--- config.mk ---
export PLATFORM = ihp-sg13g2
export DESIGN_NAME = seg7_scan_driver
export DESIGN_NICKNAME = d
export VERILOG_FILES = /design/src/rtl/seg7_pkg.sv /design/src/rtl/hex_to_seg.sv /design/src/rtl/seg7_scan_driver.sv
export SDC_FILE = /design/constraint.sdc
export NUM_CORES = 1
export LEC_CHECK = 0
export ABC_CLOCK_PERIOD_IN_PS = 2100
export BUFFER_PORTS_ARGS = -buffer_cell sg13g2_buf_4
export CAP_MARGIN = 25
export CELL_PAD_IN_SITES_DETAIL_PLACEMENT = 0
export CELL_PAD_IN_SITES_GLOBAL_PLACEMENT = 1
export CORE_ASPECT_RATIO = 0.7
export CORE_MARGIN = 24
export CORE_UTILIZATION = 30
export DETAILED_ROUTE_END_ITERATION = 16
export PLACE_DENSITY_LB_ADDON = 0.1
export SETUP_SLACK_MARGIN = 0.02
export SYNTH_ARGS = -nofsm -noshare
export SYNTH_HDL_FRONTEND = slang
export SYNTH_SLANG_ARGS = --single-unit
--- constraint.sdc ---
create_clock -name clock -period 2.1 [get_ports clock]
set_clock_uncertainty 0.15 [all_clocks]
set_input_delay 0.42 -clock clock [delete_from_list [all_inputs] [get_ports clock]]
set_output_delay 0.42 -clock clock [all_outputs]
set_load 0.03 [all_outputs]
--- src/rtl/seg7_pkg.sv ---
// Shared seven-segment display types, segment constants and the hex glyph lookup.
package seg7_pkg;

  localparam int unsigned DIGIT_W          = 2;
  localparam int unsigned NIBBLE_W         = 4;
  localparam int unsigned SEG_W            = 7;
  localparam int unsigned NUM_DIGITS_FIXED = 4;
  localparam int unsigned VALUE_W          = NUM_DIGITS_FIXED * NIBBLE_W;

  typedef logic [DIGIT_W-1:0]  digit_idx_t;
  typedef logic [NIBBLE_W-1:0] nibble_t;
  typedef logic [SEG_W-1:0]    seg_t;

  // Active-low segment pattern that turns every segment off.
  localparam seg_t SEG_OFF = 7'h7F;

  // Active-high glyphs, bit order {g,f,e,d,c,b,a}.
  localparam seg_t SEG_HEX_0 = 7'h3F;
  localparam seg_t SEG_HEX_1 = 7'h06;
  localparam seg_t SEG_HEX_2 = 7'h5B;
  localparam seg_t SEG_HEX_3 = 7'h4F;
  localparam seg_t SEG_HEX_4 = 7'h66;
  localparam seg_t SEG_HEX_5 = 7'h6D;
  localparam seg_t SEG_HEX_6 = 7'h7D;
  localparam seg_t SEG_HEX_7 = 7'h07;
  localparam seg_t SEG_HEX_8 = 7'h7F;
  localparam seg_t SEG_HEX_9 = 7'h6F;
  localparam seg_t SEG_HEX_A = 7'h77;
  localparam seg_t SEG_HEX_B = 7'h7C;
  localparam seg_t SEG_HEX_C = 7'h39;
  localparam seg_t SEG_HEX_D = 7'h5E;
  localparam seg_t SEG_HEX_E = 7'h79;
  localparam seg_t SEG_HEX_F = 7'h71;

  // Registered display drive, all fields active-low except frame_start.
  typedef struct packed {
    logic [NUM_DIGITS_FIXED-1:0] an;
    seg_t                        seg;
    logic                        dp;
    logic                        frame_start;
  } display_t;

  function automatic seg_t hex_seg_on(input nibble_t n);
    seg_t s;
    case (n)
      4'h0:    s = SEG_HEX_0;
      4'h1:    s = SEG_HEX_1;
      4'h2:    s = SEG_HEX_2;
      4'h3:    s = SEG_HEX_3;
      4'h4:    s = SEG_HEX_4;
      4'h5:    s = SEG_HEX_5;
      4'h6:    s = SEG_HEX_6;
      4'h7:    s = SEG_HEX_7;
      4'h8:    s = SEG_HEX_8;
      4'h9:    s = SEG_HEX_9;
      4'hA:    s = SEG_HEX_A;
      4'hB:    s = SEG_HEX_B;
      4'hC:    s = SEG_HEX_C;
      4'hD:    s = SEG_HEX_D;
      4'hE:    s = SEG_HEX_E;
      default: s = SEG_HEX_F;
    endcase
    return s;
  endfunction

endpackage

--- src/rtl/hex_to_seg.sv ---
// Combinational hex nibble to active-low seven-segment decoder, shared by display blocks.
module hex_to_seg
  import seg7_pkg::*;
(
  input  nibble_t nibble,
  output seg_t    seg_c
);

  always_comb begin
    seg_c = ~hex_seg_on(nibble);
  end

endmodule

--- src/rtl/seg7_scan_driver.sv ---
// Scans a 16-bit value onto a 4-digit common-anode display, one digit per synchronised scan_clock edge.
// Optional: define LEADING_ZERO_BLANK_EN to suppress leading zero digits of each frame.
module seg7_scan_driver
  import seg7_pkg::*;
#(
  parameter int unsigned SYNC_STAGES = 2,
  parameter int unsigned NUM_DIGITS  = 4
) (
  input  logic                        clock,
  input  logic                        reset,
  input  logic                        scan_clock,
  input  logic [VALUE_W-1:0]          value,
  input  logic [NUM_DIGITS_FIXED-1:0] dp_in,
  input  logic [NUM_DIGITS_FIXED-1:0] digit_en,
  input  logic                        blank,
  output logic [NUM_DIGITS_FIXED-1:0] an,
  output logic [SEG_W-1:0]            seg,
  output logic                        dp,
  output logic                        frame_start
);

  if (SYNC_STAGES < 2 || SYNC_STAGES > 4) begin : g_bad_sync_stages
    $error("seg7_scan_driver: SYNC_STAGES must be in 2..4");
  end
  if (NUM_DIGITS != NUM_DIGITS_FIXED) begin : g_bad_num_digits
    $error("seg7_scan_driver: NUM_DIGITS must be 4");
  end

  logic [SYNC_STAGES-1:0]      sync_q;
  logic                        edge_q;
  logic                        sync_out_c;
  logic                        tick_c;

  digit_idx_t                  index_q;
  digit_idx_t                  index_nxt_c;
  logic                        snap_c;
  logic [VALUE_W-1:0]          frame_value_q;
  logic [VALUE_W-1:0]          frame_value_nxt_c;
  logic [NUM_DIGITS_FIXED-1:0] frame_dp_q;
  logic [NUM_DIGITS_FIXED-1:0] frame_dp_nxt_c;
  logic                        active_q;
  logic                        active_nxt_c;

  nibble_t                     nibble_c;
  seg_t                        seg_lut_c;
  logic [NUM_DIGITS_FIXED-1:0] onehot_c;
  logic [NUM_DIGITS_FIXED-1:0] lz_mask_c;
  display_t                    disp_q;
  display_t                    disp_nxt_c;

  // scan_clock is asynchronous data: resynchronise, then detect its rising edge.
  always_ff @(posedge clock or posedge reset) begin
    if (reset) begin
      sync_q <= '0;
      edge_q <= 1'b0;
    end else begin
      sync_q <= {sync_q[SYNC_STAGES-2:0], scan_clock};
      edge_q <= sync_out_c;
    end
  end

  assign sync_out_c = sync_q[SYNC_STAGES-1];
  assign tick_c     = sync_out_c & ~edge_q;

  // Next index and frame snapshot; a frame is captured whole as digit 0 comes up.
  always_comb begin
    index_nxt_c = index_q;
    if (tick_c) begin
      index_nxt_c = digit_idx_t'(index_q + digit_idx_t'(1));
    end
    snap_c            = tick_c && (index_nxt_c == digit_idx_t'(0));
    frame_value_nxt_c = snap_c ? value : frame_value_q;
    frame_dp_nxt_c    = snap_c ? dp_in : frame_dp_q;
    active_nxt_c      = active_q | snap_c;
  end

  // Index resets to 3 so the first tick after reset starts a fresh frame at digit 0.
  always_ff @(posedge clock or posedge reset) begin
    if (reset) begin
      index_q       <= digit_idx_t'(NUM_DIGITS_FIXED - 1);
      frame_value_q <= '0;
      frame_dp_q    <= '0;
      active_q      <= 1'b0;
    end else begin
      index_q       <= index_nxt_c;
      frame_value_q <= frame_value_nxt_c;
      frame_dp_q    <= frame_dp_nxt_c;
      active_q      <= active_nxt_c;
    end
  end

  assign nibble_c = frame_value_nxt_c[{index_nxt_c, 2'b00} +: NIBBLE_W];
  assign onehot_c = NUM_DIGITS_FIXED'(1) << index_nxt_c;

  hex_to_seg u_hex_to_seg (
    .nibble (nibble_c),
    .seg_c  (seg_lut_c)
  );

`ifdef LEADING_ZERO_BLANK_EN
  // Keep digits up to the most significant nonzero nibble of the snapshot; digit 0 always shows.
  always_comb begin
    lz_mask_c = 4'b0001;
    if (frame_value_nxt_c[15:12] != 4'h0) begin
      lz_mask_c = 4'b1111;
    end else if (frame_value_nxt_c[11:8] != 4'h0) begin
      lz_mask_c = 4'b0111;
    end else if (frame_value_nxt_c[7:4] != 4'h0) begin
      lz_mask_c = 4'b0011;
    end
  end
`else
  assign lz_mask_c = '1;
`endif

  // Output drive stays dark until the first frame after reset has been captured.
  always_comb begin
    disp_nxt_c.an          = '1;
    disp_nxt_c.seg         = SEG_OFF;
    disp_nxt_c.dp          = 1'b1;
    disp_nxt_c.frame_start = snap_c;
    if (active_nxt_c) begin
      if (!blank) begin
        disp_nxt_c.an = ~(onehot_c & digit_en & lz_mask_c);
      end
      disp_nxt_c.seg = seg_lut_c;
      disp_nxt_c.dp  = ~frame_dp_nxt_c[index_nxt_c];
    end
  end

  always_ff @(posedge clock or posedge reset) begin
    if (reset) begin
      disp_q.an          <= '1;
      disp_q.seg         <= SEG_OFF;
      disp_q.dp          <= 1'b1;
      disp_q.frame_start <= 1'b0;
    end else begin
      disp_q <= disp_nxt_c;
    end
  end

  assign an          = disp_q.an;
  assign seg         = disp_q.seg;
  assign dp          = disp_q.dp;
  assign frame_start = disp_q.frame_start;

endmodule

==> results_dict.tcl, run 1 <==
set metrics [dict create \
    core_area_sq_mm 0.0105 \
    ioPinCount 41 \
    min_period_over_period 0.862 \
    hp-class "reg -> reg" \
    syn_inst 165 \
    drv_fanout 0 \
    slew_viol_final 0 \
    status "complete, no violations" \
    drive_above_1_share 0.256 \
    synth_seq_area_share 0.574 \
    cp_data_arrival_time_ps 1740 \
    syn_nets 193 \
    crit_fanout 8 \
    io_buffers 40 \
    power.density_mw_per_mm2 726 \
    h-tree-depth 3 \
    start_util 0.318 \
    drv_cap 0 \
    synth_ff_type "dfrbpq_1" \
    first_pass_iters 4 \
    synthDistinctLibCells 32 \
    synth_most_common_cell "dfrbpq_1" \
    fillers 659 \
    r2r_start "edge_q$_DFF_PP0_" \
    clock_sinks 39 \
    ir_drop_mv 5.13 \
    final_hold_viol_count 0 \
    clock_path_buffers 2 \
    die_area_sq_mm 0.0237 \
    postCtsSetupRepairBufs 0 \
    period_minus_slack_ps 1810 \
    clockRootBuffer "buf_4" \
    die_y_microns 136 \
    worst-setup-path-type "reg -> reg" \
    grt_max_degree 9 \
    r2r_end "seg[5]$_DFF_PP1_" \
    reg2reg_slack_ps 290 \
    ctsResizeCount 0 \
    synthTopCellsByArea "dfrbpq_1 57%, mux2_1 11%, a221oi_1 4.8%, inv_1 3.9%, o21ai_1 3.3%" \
    critPathLaunchType "flop" \
    max_freq_ghz 0.553 \
    grtUsageTotal 0.0389 \
    gp_congestion 0.495 \
    final_cell_area_sq_mm 0.00410 \
    max_slew_margin 0.841 \
    rsz0062_at_grt "no" \
    path_clk_slew_ps 40 \
    rr_worst_depth 8 \
    vias 1335 \
    die_w_microns 174 \
    hpwl_microns 5250 \
    required_ps 2030 \
    setup_violations 0 \
    syn-mean-instance-area_sq_um 20.2 \
    wl_per_cell_microns 28.0 \
    first_global_vias 1489 \
    grt_pass1_wl_microns 9830 \
    synth_commonest_cells "39 x dfrbpq_1, 24 x inv_1, 20 x mux2_1, 12 x o21ai_1, 11 x a221oi_1" \
    drc 0 \
    numCtsBuffers 9 \
    stdcell_count 227 \
    netlist_area_sq_mm 0.00333 \
    antenna_left 0 \
    drt_iter0_markers 48 \
    tightest_slew_ps 398 \
    p_leak_nw 421 \
    hold_buffers 0 \
    clkLatencyLatePin_ps 220 \
    overflow 0 \
    num_antenna_cells 0 \
    cts_tree "done" \
    antenna_found_initial 0 \
    routed_via_density 5.88 \
    taps 0 \
    placed_area_sq_mm 0.00396 \
    synth_top_cell_area_share 0.574 \
    wl_microns 6350 \
    yosys_warnings 1 \
    fin_nets 256 \
    rows 22 \
    synth_top_area_cell "dfrbpq_1" \
    cp-end-kind "flop" \
    fin_tns_setup_ps 0 \
    startpoint "edge_q$_DFF_PP0_" \
    dp.cells 217 \
    synth_seq_cells 39 \
    crit_path_end "seg[5]$_DFF_PP1_" \
    area_growth_pct 23.2 \
]
==> state kept, by name, indices dropped and copies added (netlist names) <==
name,count
active_q,1
an,4
dp,1
edge_q,1
frame_dp_q,4
frame_start,1
frame_value_q,16
index_q,2
seg,7
sync_q,2
==> worst min-delay path by stage <==
stage / start / end / slack [ps] / depth (start not counted)
final: sync_q[0]$_DFF_PP0_ / sync_q[1]$_DFF_PP0_ / 50 / 0
after global placement: sync_q[0]$_DFF_PP0_ / sync_q[1]$_DFF_PP0_ / 40 / 0
after floorplan: sync_q[0]$_DFF_PP0_ / sync_q[1]$_DFF_PP0_ / 30 / 0
after global routing: sync_q[0]$_DFF_PP0_ / sync_q[1]$_DFF_PP0_ / 50 / 0
after detailed placement: sync_q[0]$_DFF_PP0_ / sync_q[1]$_DFF_PP0_ / 40 / 0
after CTS: sync_q[0]$_DFF_PP0_ / sync_q[1]$_DFF_PP0_ / 50 / 0
==> worst max-delay path, cell delays in order, from the launching register on <==
cell,delay (ps)
dfrbpq_1,170
nand2b_2,80
buf_1,140
xor2_1,240
a221oi_1,370
buf_1,220
nor2_2,70
a21o_1,110
a221oi_1,110
==> through the flow <==
stage               hold WS [ps]  setup WS, ps  utilization  total power, mW
floorplan                   33.6           611            -             2.38
global placement            40.0           351        0.379             2.68
detailed placement          37.4           312        0.379             2.69
CTS                         46.1           292        0.392             3.01
global route                53.8           133        0.392             3.18
finish                      47.4           290        0.392             2.97
==> layout make-up <==
cell class,instances,area (sq um),share of cell area
clock buffers,9,131,0.0319
clock inverters,1,5.44,0.00133
inverters,25,165,0.0403
multi-input cells,93,1160,0.283
flip-flops and latches,39,1910,0.466
repair buffers,60,728,0.178
==> kinds of logic (layout without fill, tap and decap cells) <==
logic type / after synthesis / in the layout / synth area share
buf+inv: 33 / 95 / 0.0775
xor+xnor: 4 / 4 / 0.0175
simple gates: 37 / 37 / 0.111
mux: 20 / 20 / 0.109
compound gates: 32 / 32 / 0.110
flops: 39 / 39 / 0.574
==> cell usage in the layout (no fill, tap or decap), types with 3 or more instances in the layout <==
| master | n |
|---|---|
| nor3_1 | 6 |
| and2_1 | 4 |
| dfrbpq_1 | 39 |
| a21o_1 | 4 |
| mux2_1 | 20 |
| buf_1 | 19 |
| buf_4 | 49 |
| inv_1 | 25 |
| nor2_1 | 4 |
| a21oi_1 | 4 |
| nand2_1 | 5 |
| and4_2 | 3 |
| a221oi_1 | 11 |
| o21ai_1 | 12 |
==> power breakdown <==
part | switching (mW) | internal (mW)
registers | 0.0850 | 1.44
logic | 0.604 | 0.527
clock network | 0.157 | 0.158
total | 0.847 | 2.13
==> routing by layer <==
metal	routed length, microns	part of all wire	GRT usage
Metal5	0	0	0
Metal4	17	0.0027	0
Metal2	2910	0.46	0.0793
Metal3	3420	0.54	0.0761
(Power assumes the default switching activity.)
==> run 2: changes to the inputs <==
--- a/config.mk
+++ b/config.mk
@@ -5,6 +5,7 @@
 export SDC_FILE = /design/constraint.sdc
 export NUM_CORES = 1
 export LEC_CHECK = 0
+export ABC_AREA = 1
 export ABC_CLOCK_PERIOD_IN_PS = 2100
 export BUFFER_PORTS_ARGS = -buffer_cell sg13g2_buf_4
 export CAP_MARGIN = 25
@@ -16,6 +17,7 @@
 export DETAILED_ROUTE_END_ITERATION = 16
 export PLACE_DENSITY_LB_ADDON = 0.1
 export SETUP_SLACK_MARGIN = 0.02
+export SLEW_MARGIN = 25
 export SYNTH_ARGS = -nofsm -noshare
 export SYNTH_HDL_FRONTEND = slang
 export SYNTH_SLANG_ARGS = --single-unit
==> results_dict.tcl, run 2 <==
set metrics [dict create \
    vias 1524 \
    slew_viol_final 0 \
    crit_fanout 8 \
    grt_pass1_wl_microns 11000 \
    hold_buffers 0 \
    r2r_start "sync_q[1]$_DFF_PP0_" \
    dr_wl_metal4_microns 10 \
    area_growth_pct 23.5 \
    synth_top_cell_area_share 0.565 \
    clock_path_buffers 2 \
    status "complete, no violations" \
    synthDistinctLibCells 21 \
    hp-class "reg -> reg" \
    largest_reg_flops 16 \
    wl_per_cell_microns 24.7 \
    syn_inst 222 \
    final_cell_area_sq_mm 0.00418 \
    setup_violations 0 \
    cp_common_cell "nand2_1" \
    tightest_slew_ps 327 \
    path_cells "inv_1 > nor3_2 > nand2_2 > buf_4 > buf_1 > nand2_1 > o21ai_1 > nand2_1 > nand2_1 > nor2_2 > nor2_1 > and2_1 > nor3_1" \
    power.density_mw_per_mm2 638 \
    clkLatencyLatePin_ps 230 \
    cp_slowest_stage_delay_ps 200 \
    seqCellArea_sq_mm 0.00191 \
    wl_metal3_microns 3700 \
    grtUsageTotal 0.0421 \
    slowest_stage "dfrbpq_1" \
    max_slew_margin 0.870 \
    num_antenna_cells 0 \
    synth_ff_type "dfrbpq_1" \
    rows 22 \
    final_hold_viol_count 0 \
    required_ps 2030 \
    taps 0 \
    p_leak_nw 415 \
    cts_tree "done" \
    placed_area_sq_mm 0.00404 \
    synth_top_area_cell "dfrbpq_1" \
    layout_commonest_cell "nand2_1" \
    timing.hold.ws_ps 38.8 \
    worst-setup-path-type "reg -> reg" \
    synth_seq_area_share 0.565 \
    synthTopCellsByArea "dfrbpq_1 56%, nand2_1 12%, nand3_1 5.9%, inv_1 5.6%, nor2_1 3.6%" \
    synth_most_common_cell "nand2_1" \
    cp_data_arrival_time_ps 1720 \
    critPathLaunchType "flop" \
    core_area_sq_mm 0.0105 \
    postCtsSetupRepairBufs 0 \
    hpwl_microns 5590 \
    period_minus_slack_ps 1790 \
    reg2reg_slack_ps 310 \
    die_y_microns 137 \
    drc 0 \
    overflow 0 \
    fin_nets 312 \
    startpoint "sync_q[1]$_DFF_PP0_" \
    drive_above_1_share 0.208 \
    reg.largest.list "frame_value_q x16, seg x7" \
    fillers 689 \
    crit_family "simple AND/OR/NAND/NOR gates" \
    ctsResizeCount 0 \
    start_util 0.321 \
    netlist_area_sq_mm 0.00338 \
    cp-end-kind "flop" \
    first_pass_iters 5 \
    crit_buf_inv 3 \
    rr_worst_depth 13 \
    synth_commonest_cells "57 x nand2_1, 39 x dfrbpq_1, 35 x inv_1, 22 x nand3_1, 17 x nor2_1" \
    gp_congestion 0.499 \
    multi_input_area_sq_mm 0.00123 \
    metal2Wirelength_microns 3290 \
    h-tree-depth 3 \
    wl_microns 7000 \
    grt_max_degree 9 \
    min_period_over_period 0.854 \
    path_clk_slew_ps 50 \
    ir_drop_mv 14.7 \
    regMostFlops "frame_value_q" \
    die_area_sq_mm 0.0239 \
    r2r_end "seg[6]$_DFF_PP1_" \
    drv_fanout 0 \
    first_global_vias 1723 \
    io_buffers 40 \
    yosys_warnings 1 \
    path_depth 13 \
    clockRootBuffer "buf_4" \
    routed_via_density 5.39 \
    clock_sinks 39 \
    layout_common_cells "57 x nand2_1, 51 x buf_4, 39 x dfrbpq_1" \
    ioPinCount 41 \
    antenna_found_initial 0 \
    drt_iter0_markers 84 \
    syn-mean-instance-area_sq_um 15.2 \
    numCtsBuffers 9 \
    synth_seq_cells 39 \
    drv_cap 0 \
    max_freq_ghz 0.558 \
    rsz0062_at_grt "no" \
    antenna_left 0 \
    fin_tns_setup_ps 0 \
    die_w_microns 175 \
    syn_nets 250 \
    crit_path_end "seg[6]$_DFF_PP1_" \
]
-- run 2: worst min path at each step --
stage	start	endpoint	slack, ps	cells after the start
3_5_place_dp	sync_q[0]$_DFF_PP0_	sync_q[1]$_DFF_PP0_	30	0
2_1_floorplan	sync_q[0]$_DFF_PP0_	sync_q[1]$_DFF_PP0_	30	0
6_report	sync_q[0]$_DFF_PP0_	sync_q[1]$_DFF_PP0_	40	0
4_1_cts	sync_q[0]$_DFF_PP0_	sync_q[1]$_DFF_PP0_	40	0
3_3_place_gp	sync_q[0]$_DFF_PP0_	sync_q[1]$_DFF_PP0_	40	0
5_1_grt	sync_q[0]$_DFF_PP0_	sync_q[1]$_DFF_PP0_	50	0
-- run 2: final cells by class --
class | instances | area share
Clock buffer | 9 | 0.0313
Multi-Input combinational cell | 143 | 0.295
Sequential cell | 39 | 0.457
Timing Repair Buffer | 55 | 0.168
Inverter | 36 | 0.0473
Clock inverter | 1 | 0.00130
-- run 2: stage by stage --
step / utilization / worst slack (ps) / total power, mW / cells
after global placement: 0.384 / 315 / 2.38 / 273
after global routing: 0.397 / 120 / 2.85 / 283
final: 0.397 / 307 / 2.67 / 283
after floorplan: - / 643 / 2.05 / 222
after CTS: 0.397 / 291 / 2.69 / 283
after detailed placement: 0.384 / 310 / 2.36 / 273
-- run 2: worst register-to-register path, stage by stage, from the launching register on --
cell      delay (ps)
dfrbpq_1         200
inv_1             50
nor3_2           160
nand2_2          150
buf_4            140
buf_1            130
nand2_1           50
o21ai_1           60
nand2_1           40
nand2_1           80
nor2_2           150
nor2_1            70
and2_1            80
nor3_1           130
-- run 2: logic make-up (layout without fill, tap and decap cells) --
logic type,count (synthesis),count (layout),synth area share
AO/OA/AOI/OAI,18,18,0.0488
multiplexers,4,4,0.0214
AND/OR/NAND/NOR,121,121,0.294
buffers and inverters,40,101,0.0713
flip-flops,39,39,0.565
-- run 2: per-layer routing --
| layer | GRT usage | part of all wire | vias to the layer above |
|---|---|---|---|
| Metal4 | 0 | 0.0014 | 0 |
| Metal1 | - | - | 849 |
| Metal2 | 0.0862 | 0.47 | 669 |
| Metal3 | 0.0821 | 0.53 | 6 |
| Metal5 | 0 | 0 | - |
-- run 2: where the power goes --
group          internal (mW)  switching, mW  total, mW
combinational          0.352          0.560      0.912
clock                  0.158          0.172      0.331
sequential              1.38         0.0389       1.42
==> run 3: changes to the inputs <==
--- a/config.mk
+++ b/config.mk
@@ -6,7 +6,7 @@
 export NUM_CORES = 1
 export LEC_CHECK = 0
 export ABC_AREA = 1
-export ABC_CLOCK_PERIOD_IN_PS = 2100
+export ABC_CLOCK_PERIOD_IN_PS = 1800
 export BUFFER_PORTS_ARGS = -buffer_cell sg13g2_buf_4
 export CAP_MARGIN = 25
 export CELL_PAD_IN_SITES_DETAIL_PLACEMENT = 0
@@ -17,7 +17,7 @@
 export DETAILED_ROUTE_END_ITERATION = 16
 export PLACE_DENSITY_LB_ADDON = 0.1
 export SETUP_SLACK_MARGIN = 0.02
-export SLEW_MARGIN = 25
+export SLEW_MARGIN = 20
 export SYNTH_ARGS = -nofsm -noshare
 export SYNTH_HDL_FRONTEND = slang
 export SYNTH_SLANG_ARGS = --single-unit
==> constraint.sdc (replaced) <==
create_clock -name clock -period 1.8 [get_ports clock]
set_clock_uncertainty 0.15 [all_clocks]
set_input_delay 0.36 -clock clock [delete_from_list [all_inputs] [get_ports clock]]
set_output_delay 0.36 -clock clock [all_outputs]
set_load 0.03 [all_outputs]
==> results_dict.tcl, run 3 (synthesis gave the netlist of run 2 again) <==
set metrics [dict create \
    status "complete, no violations" \
    num_antenna_cells 0 \
    grt_max_degree 9 \
    path_clk_slew_ps 40 \
    antenna_left 0 \
    cts_tree "done" \
    min_period_over_period 0.912 \
    setup_violations 0 \
    final_hold_viol_count 0 \
    regMostFlops "frame_value_q" \
    rsz0062_at_grt "no" \
    hpwl_microns 5620 \
    die_y_microns 137 \
    fin_util 0.409 \
    wl_microns 7040 \
    drive_above_1_share 0.230 \
    die_area_sq_mm 0.0239 \
    cp-end-kind "flop" \
    reg.largest.list "frame_value_q x16, seg x7" \
    drv_cap 0 \
    p_leak_nw 411 \
    max_slew_margin 0.872 \
    dp.cells 280 \
    wl_per_cell_microns 23.8 \
    rows 22 \
    grt_pass1_wl_microns 11200 \
    clock_sinks 39 \
    critPathLaunchType "flop" \
    hp-class "reg -> reg" \
    clock_path_buffers 2 \
    first_pass_iters 4 \
    drc 0 \
    max_freq_ghz 0.609 \
    required_ps 1760 \
    hold_buffers 0 \
    final_cell_area_sq_mm 0.00431 \
    clockRootBuffer "buf_4" \
    period_minus_slack_ps 1640 \
    numCtsBuffers 9 \
    gp_congestion 0.496 \
    tightest_slew_ps 322 \
    crit_fanout 7 \
    layout_common_cells "57 x nand2_1, 54 x buf_4, 39 x dfrbpq_1" \
    fin_nets 325 \
    ir_drop_mv 10.8 \
    drt_iter0_markers 54 \
    largest_reg_flops 16 \
    die_w_microns 175 \
    worst-setup-path-type "reg -> reg" \
    stdcell_count 296 \
    drv_fanout 0 \
    slew_viol_final 0 \
    core_area_sq_mm 0.0105 \
    routed_via_density 5.39 \
    ioPinCount 41 \
    overflow 0 \
    cp_data_arrival_time_ps 1600 \
    fin_tns_setup_ps 0 \
    power.density_mw_per_mm2 733 \
    antenna_found_initial 0 \
    grtUsageTotal 0.0426 \
    taps 0 \
    io_buffers 40 \
    area_growth_pct 27.3 \
    clkLatencyLatePin_ps 240 \
    start_util 0.321 \
    first_global_vias 1774 \
    layout_commonest_cell "nand2_1" \
    vias 1595 \
    placed_area_sq_mm 0.00411 \
    h-tree-depth 3 \
]
==> run 3: cell count changes in the layout (fill, tap and decap cells not counted), sizes merged <==
cell / before / now
buf: 64 / 77
==> run 3: metrics by stage <==
step / power [mW] / worst slack [ps] / hold slack (ps)
global placement: 2.79 / 113 / 37.9
floorplan: 2.39 / 365 / 33.6
detailed placement: 2.77 / 131 / 38.1
finish: 3.16 / 158 / 47.1
CTS: 3.16 / 117 / 49.7
global route: 3.36 / 19.8 / 29.9
==> run 3: routing by layer <==
metal | wire length, microns | GRT usage | vias up
Metal1 | - | - | 875
Metal2 | 3350 | 0.0879 | 712
Metal3 | 3650 | 0.0825 | 8
Metal4 | 34 | 0 | 0
Metal5 | 0 | 0 | -
==> run 3: path summary, 6_finish.rpt <==
path | start | end | cells after the start | slack [ps]
max reg2reg | sync_q[1]$_DFF_PP0_ | seg[1]$_DFF_PP1_ | 14 | 160
min in group asynchronous | reset | index_q[0]$_DFF_PP1_ | 2 | 360
min reg2reg | sync_q[0]$_DFF_PP0_ | sync_q[1]$_DFF_PP0_ | 0 | 50
max | sync_q[1]$_DFF_PP0_ | seg[1]$_DFF_PP1_ | 14 | 160
min | sync_q[0]$_DFF_PP0_ | sync_q[1]$_DFF_PP0_ | 0 | 50
max in group asynchronous | reset | frame_value_q[2]$_DFF_PP0_ | 4 | 820
==> run 3: power breakdown <==
part | switching [mW] | internal, mW
sequential | 0.0459 | 1.62
clock | 0.200 | 0.185
combinational | 0.667 | 0.442
==> run 3: what timing repair did <==
action | in CTS | in global routing
setup buffers | 0 | 6
resized for setup | 0 | 6
endpoints found under the setup margin | 0 | 4
==> run 3: worst max-delay path: stages, from the launching register on <==
cell and delay [ps]:
dfrbpq_1 200, inv_1 50, nor3_2 100, nand2_2 130
buf_4 120, nand2_1 40, nand2_1 80, nor2_1 70
nor2_1 60, nor2_2 150, buf_1 120, nand2_1 80
nand3_1 50, nand2_1 50, a21oi_1 70
==> run 3: area by class of cell <==
cell class,count,area (sq um)
Clock inverter,1,5.44
Timing Repair Buffer,68,827
Multi-Input combinational cell,143,1230
Sequential cell,39,1910
Clock buffer,9,131
Fill cell,672,6230
Inverter,36,201
